**src/rtl/seg_display_arbiter.sv**
```systemverilog
// Time-shares a seven-segment display between score, timer and a preempting message.
// Optional message blink is built when SEG_ARB_BLINK_EN is defined.
module seg_display_arbiter #(
   parameter int unsigned numDigits   = 4,
   parameter int unsigned ROT_TICKS   = 3000,
   parameter int unsigned MSG_TICKS   = 2000,
   parameter int unsigned BLINK_TICKS = 250
) (
   input  logic                     clk,
   input  logic                     rst,
   input  logic                     tick,
   input  logic [numDigits*4-1:0]   score_val,
   input  logic [numDigits*4-1:0]   time_val,
   input  logic                     msg_req,
   input  logic [numDigits*4-1:0]   msg_val,
   output logic [numDigits*4-1:0]   disp_val,
   output logic                     disp_en,
   output logic [1:0]               src_sel,
   output logic                     msg_busy
);

   localparam int unsigned W    = numDigits * 4;
   localparam int unsigned MAXT = (ROT_TICKS > MSG_TICKS) ? ROT_TICKS : MSG_TICKS;
   localparam int unsigned CW   = $clog2(MAXT + 1);
   localparam logic [CW-1:0] ROT_LAST = CW'(ROT_TICKS - 1);
   localparam logic [CW-1:0] MSG_LAST = CW'(MSG_TICKS - 1);

   if (ROT_TICKS < 1 || MSG_TICKS < 1 || BLINK_TICKS < 1) begin : g_bad_param
      $error("seg_display_arbiter: tick counts must be at least 1");
   end

   typedef enum logic [1:0] {
      ST_SCORE = 2'd0,
      ST_TIME  = 2'd1,
      ST_MSG   = 2'd2
   } state_t;

   state_t          state;
   state_t          ret_state;
   logic [CW-1:0]   cnt;
   logic [W-1:0]    msg_latch;

`ifdef SEG_ARB_BLINK_EN
   localparam int unsigned BW = $clog2(BLINK_TICKS + 1);
   localparam logic [BW-1:0] BLINK_LAST = BW'(BLINK_TICKS - 1);
   logic [BW-1:0]   bcnt;
   logic            vis;
`endif

   // Outputs are registered from the state held during the previous cycle,
   // so src_sel, msg_busy, disp_en and disp_val always move together.
   always_ff @(posedge clk or posedge rst) begin
      if (rst) begin
         state     <= ST_SCORE;
         ret_state <= ST_SCORE;
         cnt       <= '0;
         msg_latch <= '0;
         disp_val  <= '0;
         disp_en   <= 1'b0;
         src_sel   <= 2'd0;
         msg_busy  <= 1'b0;
`ifdef SEG_ARB_BLINK_EN
         bcnt      <= '0;
         vis       <= 1'b1;
`endif
      end else begin
         src_sel  <= state;
         msg_busy <= (state == ST_MSG);
         case (state)
            ST_SCORE: disp_val <= score_val;
            ST_TIME:  disp_val <= time_val;
            default:  disp_val <= msg_latch;
         endcase
`ifdef SEG_ARB_BLINK_EN
         disp_en <= (state == ST_MSG) ? vis : 1'b1;
`else
         disp_en <= 1'b1;
`endif

         case (state)
            ST_SCORE, ST_TIME: begin
               if (msg_req) begin
                  msg_latch <= msg_val;
                  ret_state <= state;
                  state     <= ST_MSG;
                  cnt       <= '0;
`ifdef SEG_ARB_BLINK_EN
                  bcnt      <= '0;
                  vis       <= 1'b1;
`endif
               end else if (tick) begin
                  if (cnt == ROT_LAST) begin
                     cnt   <= '0;
                     state <= (state == ST_SCORE) ? ST_TIME : ST_SCORE;
                  end else begin
                     cnt <= cnt + 1'b1;
                  end
               end
            end
            ST_MSG: begin
               if (msg_req) begin
                  msg_latch <= msg_val;
                  cnt       <= '0;
`ifdef SEG_ARB_BLINK_EN
                  bcnt      <= '0;
                  vis       <= 1'b1;
`endif
               end else if (tick) begin
                  if (cnt == MSG_LAST) begin
                     cnt   <= '0;
                     state <= ret_state;
                  end else begin
                     cnt <= cnt + 1'b1;
                  end
`ifdef SEG_ARB_BLINK_EN
                  if (bcnt == BLINK_LAST) begin
                     bcnt <= '0;
                     vis  <= ~vis;
                  end else begin
                     bcnt <= bcnt + 1'b1;
                  end
`endif
               end
            end
            default: begin
               state <= ST_SCORE;
               cnt   <= '0;
            end
         endcase
      end
   end

endmodule

```
**config.mk**
```make
export PLATFORM = asap7
export DESIGN_NAME = seg_display_arbiter
export DESIGN_NICKNAME = d
export VERILOG_FILES = /design/src/rtl/seg_display_arbiter.sv
export SDC_FILE = /design/constraint.sdc
export NUM_CORES = 1
export LEC_CHECK = 0
export BUFFER_PORTS_ARGS = -buffer_cell BUFx2_ASAP7_75t_R
export CAP_MARGIN = 20
export CORE_ASPECT_RATIO = 1.75
export CORE_UTILIZATION = 50
export CORNER = BC
export DETAILED_ROUTE_END_ITERATION = 6
export PLACE_DENSITY_LB_ADDON = 0.05
export SETUP_SLACK_MARGIN = 30.0
export SLEW_MARGIN = 40
export SYNTH_ARGS = -nofsm -noshare
export SYNTH_HDL_FRONTEND = slang
export SYNTH_SLANG_ARGS = --single-unit
```
**constraint.sdc**
```tcl
# times in ps, capacitances in fF
create_clock -name clk -period 210 [get_ports clk]
set_input_delay 21 -clock clk [delete_from_list [all_inputs] [get_ports clk]]
set_output_delay 21 -clock clk [all_outputs]
set_load 2 [all_outputs]
```
Yosys cells after proc, flatten, opt, wreduce, memory -nomap -nowiden
Cells that the tools add are included.

Register bits: 52. Input port bits: 52. Output and inout port bits: 20.

Add/subtract/negate cells: 1. Equality and inequality tests: 10. Muxes and demuxes: 16. Reductions and logical operators: 7.

Operators with widths (number): 12-bit 2-to-1 mux (6); 16-bit one-hot mux with 2 select lines (1); 12-bit one-hot mux with 2 select lines (1); 12-bit by 1-bit adder with 12-bit output (second input constant) (1); 12-bit by 11-bit == test with 1-bit output (second input constant) (1); 12-bit == test (second input constant) (1); 2-bit 2-to-1 mux (6); 3-bit != test (second input constant) (3); 2-bit AND reduction (3); 5-bit AND reduction (1); 2-bit != test (second input constant) (2); 2-bit one-hot mux with 2 select lines (1); 3-bit OR reduction (1); 2-bit by 1-bit == test with 1-bit output (second input constant) (1); 2-bit == test (second input constant) (1); 2-bit logical NOT (1); 2-bit by 1-bit != test with 1-bit output (second input constant) (1); 2-bit OR reduction (1); 1-bit 2-to-1 mux (1).

Longest topological paths before layout
Gate-level depths: netlist of the first run.

Depth in word-level cells: 6. Depth in mapped cells: 7.

Worst setup path before layout of the first run
No wires, ideal clock.

Path type: register to register. Start: reg cnt[0]. End: reg cnt[2]. Arrival time: 186.0 ps. Data required time: 204.3 ps. Setup slack: 18.3 ps. Cell stages (with the launch flop): 7. Path buffers: 1. Clock period less this slack: 191.7 ps. Path through: DFFASRHQNx1 -> OR4x1 -> BUFx6f -> OR3x1 -> OAI21x1 -> NAND2x2 -> AO32x1.

Longest elaborated chain between the ends: 5.

Ends and longest elaborated chain: start: declaration (RTL line 40) `logic [CW-1:0] cnt;`; start signal: assignment (RTL line 96) `cnt <= cnt + 1'b1;`; start signal: assignment (RTL line 113) `cnt <= cnt + 1'b1;`; 12-bit by 1-bit adder with 12-bit output (tied with other cells) (RTL line 96, 113); 12-bit 2-to-1 mux (on tied branches) (RTL line 109, 92); 12-bit 2-to-1 mux (on tied branches) (RTL line 108, 91); 12-bit 2-to-1 mux (on tied branches) (RTL line 101, 82); 12-bit one-hot mux with 2 select lines * (RTL line 80) `case (state)`.

Every way passes the cells marked *; elsewhere a longest branch is shown, timed or not. The select of a mux whose other input is x is not followed. A chain may end at the register's enable or synchronous reset.

Worst setup path in the final report of the first run
Start: reg cnt[2]. End: reg cnt[11].

The elaborated chain is that of the path after synthesis.

==> results of run 1 <==
[worst paths after layout]
check / start / endpoint / slack [ps] / depth (start not counted)
setup / recovery: cnt[2] / cnt[11] / 24 / 5
hold / removal: score_val[10] / disp_val[10] / 2 / 4
setup reg to reg: cnt[2] / cnt[11] / 24 / 5
hold reg to reg: msg_latch[11] / disp_val[11] / 38 / 1
max in group asynchronous: rst / msg_latch[1] / 173 / 4
min in group asynchronous: rst / msg_latch[10] / 9 / 4
[state kept, by name (all words and copies together), names as in the netlist]
| register | flops |
|---|---|
| disp_val | 16 |
| msg_busy | 1 |
| src_sel | 2 |
| ret_state | 2 |
| state | 2 |
| cnt | 12 |
| msg_latch | 16 |
| disp_en | 1 |
[layer usage]
layer | track usage (%) | vias to the layer above | wire [um]
M6 | 0 | 0 | 0
M3 | 18.65 | 144 | 431
M2 | 15.10 | 1646 | 252
M7 | 0 | - | 0
M1 | - | 1196 | -
M5 | 3.902 | 0 | 41
M4 | 3.155 | 48 | 58
[final cells by class]
type	count	area (um^2)
inverter	54	2.362
clock buffer	7	0.8165
tie	53	2.318
timing repair buffer	138	10.70
sequential	52	19.71
fill	411	20.81
multi-input combinational	151	15.54
tap	84	2.449
[layout by cell type (no fill, tap or decap)]
| master | count |
|---|---|
| AO21x1 | 7 |
| BUFx4 | 5 |
| XNOR2x2 | 1 |
| OR3x2 | 1 |
| BUFx6f | 3 |
| INVx1 | 54 |
| BUFx2 | 109 |
| AO32x1 | 7 |
| OR2x2 | 5 |
| AOI21x1 | 18 |
| BUFx3 | 26 |
| NAND2x2 | 1 |
| BUFx12 | 1 |
| AO22x1 | 1 |
| OR3x4 | 1 |
| AND2x2 | 3 |
| AO21x2 | 1 |
| OAI21x1 | 4 |
| OA21x2 | 18 |
| TIEHIx1 | 53 |
| OR5x1 | 1 |
| AOI22x1 | 5 |
| OR2x4 | 2 |
| NOR2x1 | 4 |
| BUFx4f | 1 |
| NAND2x1 | 42 |
| DFFASRHQNx1 | 52 |
| OA211x2 | 18 |
| OR4x1 | 2 |
| AND4x1 | 1 |
| AND5x1 | 1 |
| OR3x1 | 7 |
[critical path: stages, from the launching register on]
cell	delay, ps
DFFASRHQNx1	45
OR4x1	37
OR4x1	39
OR3x1	26
AOI22x1	11
AO21x1	14
[cells by family (layout without fill, tap and decap cells)]
| logic type | count (synthesis) | count (layout) | synth area share (%) |
|---|---|---|---|
| XOR/XNOR | 1 | 1 | 0.4129 |
| flip-flops | 52 | 52 | 50.75 |
| buffers and inverters | 70 | 199 | 9.272 |
| AND/OR/NAND/NOR | 71 | 71 | 16.59 |
| AO/OA/AOI/OAI | 79 | 79 | 22.86 |
| other | 1 | 53 | 0.1126 |
[metrics by stage]
| stage | setup slack (ps) | hold slack [ps] | instance area (um^2) | utilization, % | std cells |
|---|---|---|---|---|---|
| 2_1_floorplan | 19.79 | 25.88 | 41.12 | - | 326 |
| 3_3_place_gp | 23.63 | 37.35 | 48.96 | 65.53 | 481 |
| 3_5_place_dp | 21.05 | 37.40 | 48.96 | 65.53 | 481 |
| 4_1_cts | 26.00 | 0.3939 | 51.95 | 69.54 | 515 |
| 5_1_grt | 22.54 | 0.09319 | 53.90 | 72.15 | 539 |
| 6_report | 23.55 | 1.544 | 53.90 | 72.15 | 539 |
[synthesized netlist by cell type, drive strengths merged, types with 5 or more instances]
cell type | instances | area share [%]
BUF | 16 | 3.2
AO32 | 7 | 2.1
OR2 | 7 | 1.7
OA211 | 18 | 5.4
OA21 | 18 | 4.7
INV | 54 | 6.1
AO21 | 8 | 1.8
DFFASRHQN | 52 | 51
OR3 | 9 | 2.1
AOI22 | 5 | 1.9
NAND2 | 43 | 9.8
AOI21 | 18 | 5.4
[timing repair]
action / in CTS / in global routing
setup endpoints to repair: 13 / 15
hold buffers: 18 / 19
resized for setup: 1 / 5
pin swaps: 6 / 5
setup buffers: 9 / 5
hold endpoints to repair: 32 / 19
[power groups by stage]
stage	logic [uW]	clock network [uW]	registers (uW)
finish	132	207	324
global route	139	219	325
CTS	124	210	324
detailed placement	114	0	333
global placement	114	0	333
floorplan	71.0	0	333
==> metrics.txt, run 1 <==
status finished, final reports clean; First DRT Iteration DRCs 38; worst-case clock buffer depth 2; Switch Pwr ~190 uW; Die X just under 9 um; H-Tree Depth 2; Worst-Skew Late Latency between 40 and 50 ps; vias post-DR between 3k and 4k; Yosys reg bits 52; setup TNS 0 ps; worst hold path class input pin to register; All-Layer GR Usage under 10%; max-slew headroom at the worst pin 74.35%; clock power share about 31%; area of the die approximately 120 um^2; CTS buffer count 5; FP Rows between 40 and 50; kind of critical path register to register; floorplan core area 74.71 um^2; Starting Density between 50% and 60%; number of global-route vias before repair approximately 3k; final wirelength 785 um; largest net degree at the start of global routing 33; root buffer cell BUFx4; Power Internal roughly 470 uW; worst slew pin tran about 80 ps; global-route wire length before repair between 1000 and 1500 um; # DRC 0; clk_skew ~2.9 ps; First-pass DRT Iterations 3; Synth async-reset ratio 100.0%; Clk pin slew, worst setup/hold paths ~21 ps; register area share after synthesis 50.75%; final hold vios 0; Final setup viols 0; number of buffers inserted by port buffering 71; main flop type after synthesis DFFASRHQNx1; CP startpoint kind register; antenna-violating nets left 0; switch share between 20% and 30%; CP Data Required Time ~240 ps; mapped cell area between 30 and 40 um^2; fmax ~5400 MHz; Yosys warnings 1; Sequential Power Share about half; grt ovf 0; Die Y roughly 14 um; Synth cell types 26; Max Slew Vio Count 0; period utilization 88.79%; Synth Area per Inst 0.1418 um^2; gate count of the mapped netlist 274; drt via density between 5 and 6; Final Net Count around 510; post-layout minimum cycle time between 150 and 200 ps; RSZ-0062 raised after global routing true; LEAKAGE 0.02884 uW; routed length per instance 1.456 um; Peak VDD IR between 5000 and 6000 uV; Critical Path Sink Type register; RD Place Congestion around 0.57; P&R area growth vs syn 38.78%; CTS tree built; Power Dens Cells 12290 nW/um^2; diode count 0; Sinks on Clock Net 52; max-cap violations 0; ratio of cells with drive above 1 in the final layout around 43%; crit path DAT 217 ps; Comb power frac 19.9%; I/O pin cnt 72; crit path max fanout 5; post-route total power 662.7 uW; Final HPWL DP about 580 um
Note: power is estimated with default switching activity, not from simulation.
==> inputs of run 2 (changes only) <==
--- a/config.mk
+++ b/config.mk
@@ -5,11 +5,13 @@
 export SDC_FILE = /design/constraint.sdc
 export NUM_CORES = 1
 export LEC_CHECK = 0
+export ABC_AREA = 1
 export BUFFER_PORTS_ARGS = -buffer_cell BUFx2_ASAP7_75t_R
 export CAP_MARGIN = 20
 export CORE_ASPECT_RATIO = 1.75
-export CORE_UTILIZATION = 50
+export CORE_UTILIZATION = 55
 export CORNER = BC
+export CTS_CLUSTER_DIAMETER = 8
 export DETAILED_ROUTE_END_ITERATION = 6
 export PLACE_DENSITY_LB_ADDON = 0.05
 export SETUP_SLACK_MARGIN = 30.0
==> run 2 against run 1 <==
- routed wire length up 9.9%
- synthesized cell count up 2.2%
- critical path depth is 2 higher
- hold slack got worse by 0.65 ps
- sequential cell count unchanged
- count of clock-buffer cells in the layout stayed put
- fmax up 5.4%
- register-to-register slack better by 9.6 ps
- sequential power up 60%
- global-route usage is 1.3 points higher
- via count grew 3.6%
- critical path type unchanged
- largest power group is now combinational logic
- highest routed layer unchanged
==> metrics.txt, run 2 <==
Min Hold Slack 0.8908 ps (-0.6532 ps); CTS tree built; H-Tree Depth 2 (unchanged); Final setup viols 0 (unchanged); All-Layer GR Usage 9.715% (+1.3 points); First DRT Iteration DRCs 74 (+95%); Die X 8.446 um (-2.5%); gate count of the mapped netlist 280 (+2.2%); status finished, final reports clean; Final HPWL DP 596.2 um (+3.5%); Power Dens Cells 23590 nW/um^2 (+92%); P&R area growth vs syn 41.56%; setup TNS 0 ps (unchanged); I/O pin cnt 72 (unchanged); Starting Density 56.70% (+4.7 points); most frequent cells in the layout 144 x BUFx2, 53 x TIEHIx1, 52 x DFFASRHQNx1; Sinks on Clock Net 52 (unchanged); RD Place Congestion 0.5556 (-3.3%); Die Y 13.28 um (-2.8%); reg-to-reg critical path endpoint cnt[9]; Yosys reg bits 52 (unchanged); fmax 5653 MHz (+5.4%); Worst-Skew Late Latency 45 ps (about the same); switch share 37.06% (+8.6 points); main combinational cell family by area after synthesis simple AND/OR/NAND/NOR gates; worst reg2reg path startpoint cnt[2]; cell area after layout 56.61 um^2 (+5.0%); Yosys warnings 1 (unchanged); Synth cell types 24 (-7.7%); Critical Path Sink Type register; M3 WL 506 um (+17%); vias post-DR 3142 (+3.6%); antenna-violating nets left 0 (unchanged); Peak VDD IR 7079 uV (+40%); most frequent cells after synthesis 53 x INVx1, 52 x DFFASRHQNx1, 30 x NOR2x1, 29 x NAND2x1, 19 x AND3x1; number of buffers inserted by port buffering 71 (unchanged); routed length per instance 1.517 um (+4.1%); First-pass DRT Iterations 4 (+1); CP startpoint kind register; LEAKAGE 0.02619 uW (-9.2%); largest cells by area after synthesis DFFASRHQNx1 49%, NOR2x1 6.6%, NAND2x1 6.3%, AO221x1 5.8%, INVx1 5.8%; Comb power frac 45.2% (+25 points); Final Net Count 538 (+6.1%); adder-cell share of the synthesized area 0% (unchanged); grt ovf 0 (unchanged); Top Registers disp_val: 16 flops, msg_latch: 16 flops, cnt: 12 flops; FF-to-FF path depth 7 (+2); global-route wire length before repair 1373 um (+8.4%); count leader, synth INVx1; cell taking the most area after synthesis DFFASRHQNx1; final hold vios 0 (unchanged); Sequential Power Share 38.7% (-10 points); max-cap violations 0 (unchanged); worst-case clock buffer depth 2 (unchanged); clock power share 16.0% (-15 points); floorplan core area 70.54 um^2 (-5.6%); post-layout minimum cycle time 176.9 ps (-9.550 ps); placed inst area 49.44 um^2 (+0.98%); Final Util 80.26% (+8.1 points); worst hold path class input pin to async pin; area of the die 112.2 um^2 (-5.2%); CP Data Required Time 241 ps (about the same); max-slew headroom at the worst pin 57.63% (-17 points); M4 WL 73 um (+26%); root buffer cell BUFx4; R2R setup slack 33 ps (+10 ps); largest net degree at the start of global routing 53 (+61%); CTS buffer count 5 (unchanged); worst slew pin tran 135.6 ps (+53.53 ps); FP Rows 41 (-2.4%); mapped cell area 39.99 um^2 (+3.0%); compound-gate portion of the synthesized area 16.73% (-6.1 points); diode count 0 (unchanged); kind of critical path register to register; post-synthesis xor/xnor area fraction 3.609% (+3.2 points); final wirelength 863 um (+9.9%); Synth Area per Inst 0.1428 um^2 (+0.76%); commonest non-fill, non-tap cell in the layout BUFx2; crit path max fanout 5 (unchanged); ratio of cells with drive above 1 in the final layout 40.25% (-2.8 points); period utilization 84.24% (-4.5 points); Power Internal 840.5 uW (+77%); number of global-route vias before repair 3147 (+6.8%); Max Slew Vio Count 0 (unchanged); DRT M2 WL 230 um (-8.7%); Synth async-reset ratio 100.0% (unchanged); main flop type after synthesis DFFASRHQNx1; placed cells 479 (-0.42%); Yosys top cell area share 49.29% (-1.5 points); register area share after synthesis 49.29% (-1.5 points); worst setup path start cnt[2]; simple-gate portion of the synthesized area 21.58% (+5.0 points); CP endpoint cnt[9]; drt via density 5.522 (-1.9%); # DRC 0 (unchanged); Non-Filler Instances 569 (+5.6%); crit path DAT 208 ps (-9 ps); Switch Pwr 495.0 uW (+160%); Clk pin slew, worst setup/hold paths 22 ps (about the same); clk_skew 3.753 ps (+0.8637 ps); RSZ-0062 raised after global routing true
## run 2: changes by cell type after synthesis, sizes merged, moves of 14 or more
cell	previous run	this run
AO221	0	16
AND3	0	19
AOI21	18	4
OA211	18	1
OAI21	4	18
NOR2	4	32
OA21	18	1
## run 2: per-layer routing
layer | track usage (%) | part of all wire (%) | vias up
M7 | 0 | 0 | -
M6 | 0 | 0 | 0
M5 | 4.552 | 5.9 | 0
M4 | 3.085 | 8.5 | 55
M3 | 22.62 | 59 | 200
M2 | 16.84 | 27 | 1646
M1 | - | - | 1241
## run 2: per-stage QoR
step / setup slack [ps] / total power (uW)
global placement: 20.36 / 1077
CTS: 31.10 / 1323
detailed placement: 18.32 / 1083
global route: 29.35 / 1379
finish: 33.10 / 1336
floorplan: 29.34 / 944.5
## run 2: kinds of logic (layout without fill, tap and decap cells)
| group | Yosys count | count (layout) |
|---|---|---|
| DFF | 52 | 52 |
| buffers and inverters | 68 | 223 |
| other | 1 | 53 |
| and+or+nand+nor | 92 | 92 |
| xor gates and xnor gates | 9 | 9 |
| AOI/OAI and AO/OA | 58 | 58 |
## run 2: repair_timing
action                                  in CTS  in global routing
setup buffers                                4                  6
endpoints found under the setup margin      12                 19
hold buffers                                58                 14
pin swaps                                    1                  4
resized for setup                            2                  2
hold endpoints to repair                    33                 14
## run 2: worst min-delay path by stage
stage	startpoint	to	slack, ps
floorplan	msg_val[10]	msg_latch[10]	24
global placement	msg_val[9]	msg_latch[9]	36
detailed placement	msg_val[7]	msg_latch[7]	36
CTS	msg_val[13]	msg_latch[13]	0.1
global route	time_val[8]	disp_val[8]	0.2
finish	rst	disp_val[12]	0.9
## run 2: area by class of cell
| type | instances | area, um^2 |
|---|---|---|
| Multi-Input combinational cell | 159 | 16.83 |
| Fill cell | 341 | 13.92 |
| Sequential cell | 52 | 19.71 |
| Inverter | 56 | 2.537 |
| Timing Repair Buffer | 159 | 11.94 |
| Tie cell | 53 | 2.318 |
| Clock buffer | 7 | 0.8165 |
| Clock inverter | 1 | 0.07290 |
| Tap cell | 82 | 2.391 |
## run 2: worst max-delay path, stage by stage, from the launching register on
cell	delay, ps
DFFASRHQNx1	52
NOR2x1	17
NAND2x2	21
NOR3x2	18
NOR2x1	11
OAI21x1	11
BUFx3	19
OAI21x1	10
## run 2: power groups by stage
stage	Combinational [uW]	Sequential, uW	Clock [uW]
floorplan	420	525	0
global placement	550	526	0
detailed placement	556	527	0
CTS	591	517	216
global route	630	523	226
finish	604	517	214
==> inputs of run 3 (changes only) <==
--- a/config.mk
+++ b/config.mk
@@ -5,7 +5,7 @@
 export SDC_FILE = /design/constraint.sdc
 export NUM_CORES = 1
 export LEC_CHECK = 0
-export ABC_AREA = 1
+export ABC_AREA = 0
 export BUFFER_PORTS_ARGS = -buffer_cell BUFx2_ASAP7_75t_R
 export CAP_MARGIN = 20
 export CORE_ASPECT_RATIO = 1.75
==> constraint.sdc (replaced) <==
# times in ps, capacitances in fF
create_clock -name clk -period 173 [get_ports clk]
set_input_delay 17.3 -clock clk [delete_from_list [all_inputs] [get_ports clk]]
set_output_delay 17.3 -clock clk [all_outputs]
set_load 2 [all_outputs]
==> run 3 against run 2 <==
- critical endpoint is now state[0]
- the flow now finishes with violations (setup timing)
- cell count grew 1.2%
- clock power rose by 20%
- design area grew 5.3%
- combinational power down 67%
- routed wire length increased by 15%
- hold slack better by 1.0 ps
- via count rose by 7.3%
- critical path depth fell by 2
==> metrics.txt, run 3 (same netlist as run 1, synthesis figures left out) <==
global-route wire length before repair 1550 um (+13%); register area 19.71 um^2 (unchanged); area of the multi-input gates 16.91 um^2 (+0.52%); All-Layer GR Usage 11.29% (+1.6 points); Final setup viols 13 (+13); status finished with violations; crit path max fanout 6 (+1); First DRT Iteration DRCs 118 (+59%); Slowest-stage cell, CP DFFASRHQNx1; slowest stage delay, CP 46 ps (-6 ps); Clk pin slew, worst setup/hold paths 20 ps (-2 ps); Die Y 13.12 um (-1.2%); I/O pin cnt 72 (unchanged); FP Rows 40 (-2.4%); P&R area growth vs syn 53.49%; floorplan core area 68.23 um^2 (-3.3%); FF-to-FF path depth 5 (-2); Final Net Count 548 (+1.9%); worst hold path class input pin to register; reg-to-reg critical path endpoint state[0]; hold path cells 4; Starting Density 56.92% (+0.23 points); RD Place Congestion 0.5886 (+5.9%); failing checks setup timing; routed length per instance 1.722 um (+14%); ratio of cells with drive above 1 in the final layout 52.82% (+13 points); Power Dens Cells 14320 nW/um^2 (-39%); Hold Startpoint score_val[1]; antenna-violating nets left 0 (unchanged); Final WS setup -5.980 ps (-39.08 ps); final wirelength 992 um (+15%); worst slack at placement -8.295 ps (-26.62 ps); Sinks on Clock Net 52 (unchanged); CP startpoint kind register; kind of critical path register to register; Die X 8.352 um (-1.1%); post-route total power 854.0 uW (-36%); Max Slew Vio Count 0 (unchanged); grt ovf 0 (unchanged); Critical Path Sink Type register; worst slew pin tran 93.91 ps (-41.69 ps); post-layout minimum cycle time 179.0 ps (+2.081 ps); max-slew headroom at the worst pin 70.65% (+13 points); worst reg2reg path startpoint cnt[2]; number of global-route vias before repair 3340 (+6.1%); Final HPWL DP 604.8 um (+1.4%); diode count 0 (unchanged); commonest non-fill, non-tap cell in the layout BUFx2; H-Tree Depth 2 (unchanged); largest net degree at the start of global routing 27 (-49%); CP Data Required Time 204 ps (-36 ps); Fill cells 244 (-28%); RSZ-0062 raised after global routing true; number of buffers inserted by port buffering 71 (unchanged); CTS buffer count 5 (unchanged); clk_skew 3.450 ps (-0.3027 ps); most frequent cells in the layout 137 x BUFx2, 53 x INVx1, 53 x TIEHIx1; # DRC 0 (unchanged); Worst-Skew Late Latency 44 ps (about the same); setup TNS -44.54 ps (-44.54 ps); crit path DAT 210 ps (+3 ps); fmax 5587 MHz (-1.2%); worst hold endpoint disp_val[1]; final hold vios 0 (unchanged); area of the die 109.5 um^2 (-2.3%); crit path cell chain OR4x2, OR3x1, OR3x1, AOI21x1, AO32x1; R2R setup slack -6 ps (-39 ps); root buffer cell BUFx4; period utilization 103.5% (+19 points); drt via density 5.852 (+6.0%); vias post-DR 3371 (+7.3%); Peak VDD IR 6479 uV (-8.5%); Top Registers disp_val: 16 flops, msg_latch: 16 flops, cnt: 12 flops; max-cap violations 0 (unchanged); LEAKAGE 0.03537 uW (+35%); CP most frequent cell OR3x1; First-pass DRT Iterations 4 (unchanged); CTS tree built; worst-case clock buffer depth 2 (unchanged)
run 3: cell types whose count changed in the layout (fill, tap and decap cells not counted), sizes merged, moves of 9 or more:
cell / previous run / this run
AND3: 19 / 0
AO21: 18 / 8
AO221: 16 / 0
AOI21: 4 / 18
BUF: 166 / 186
NAND2: 31 / 43
NOR2: 32 / 4
OA21: 1 / 18
OA211: 1 / 18
OAI21: 18 / 4
OR3: 0 / 9
run 3: final cells by class:
cell class / count / area share (%)
Tie cell: 53 / 3.888
Tap cell: 80 / 3.913
Inverter: 54 / 3.986
Timing Repair Buffer: 179 / 25.34
Multi-Input combinational cell: 151 / 28.37
Sequential cell: 52 / 33.06
Clock buffer: 7 / 1.443
run 3: power by group:
part	internal [uW]	total, uW	switching (uW)
Combinational	106	197	91.5
Sequential	376	399	22.9
Clock	122	257	136
Total	604	854	250
run 3: repair_timing:
action / 4_1_cts / 5_1_grt
resized for setup: 18 / 16
setup endpoints to repair: 35 / 44
pin swaps: 10 / 4
cloned: 3 / 1
setup buffers: 6 / 4
hold endpoints to repair: 46 / 0
hold buffers: 66 / 0
run 3: critical path, delay by kind of cell, from the launching register on:
family,cells,cell delay [ps]
AO/OA/AOI/OAI,2,29
flip-flops,1,46
AND/OR/NAND/NOR,3,91
run 3: stage by stage:
| step | instance area, um^2 | instances | utilization [%] | hold slack (ps) |
|---|---|---|---|---|
| 2_1_floorplan | 42.59 | 326 | - | 22.18 |
| 3_3_place_gp | 51.18 | 489 | 75.00 | 33.63 |
| 3_5_place_dp | 51.18 | 489 | 75.00 | 33.74 |
| 4_1_cts | 58.50 | 571 | 85.73 | 0.1084 |
| 5_1_grt | 59.62 | 576 | 87.37 | 0.8269 |
| 6_report | 59.62 | 576 | 87.37 | 1.935 |
run 3: worst max path at each step:
| stage | from | to | slack, ps | cells past startpoint |
|---|---|---|---|---|
| 6_report | cnt[2] | state[0] | -6 | 5 |
| 5_1_grt | cnt[2] | cnt[1] | -10 | 6 |
| 4_1_cts | cnt[2] | cnt[11] | -7 | 5 |
| 3_5_place_dp | cnt[3] | cnt[11] | -8 | 5 |
| 3_3_place_gp | cnt[3] | cnt[11] | -7 | 5 |
| 2_1_floorplan | cnt[0] | cnt[11] | -17 | 6 |
run 3: routing by layer:
metal / wire (um) / up-vias / global-route usage (%)
M7: 0 / - / 0
M6: 0 / 0 / 0
M5: 42 / 0 / 3.941
M4: 100 / 51 / 3.438
M3: 576 / 256 / 26.79
M2: 272 / 1786 / 20.22
M1: - / 1278 / -
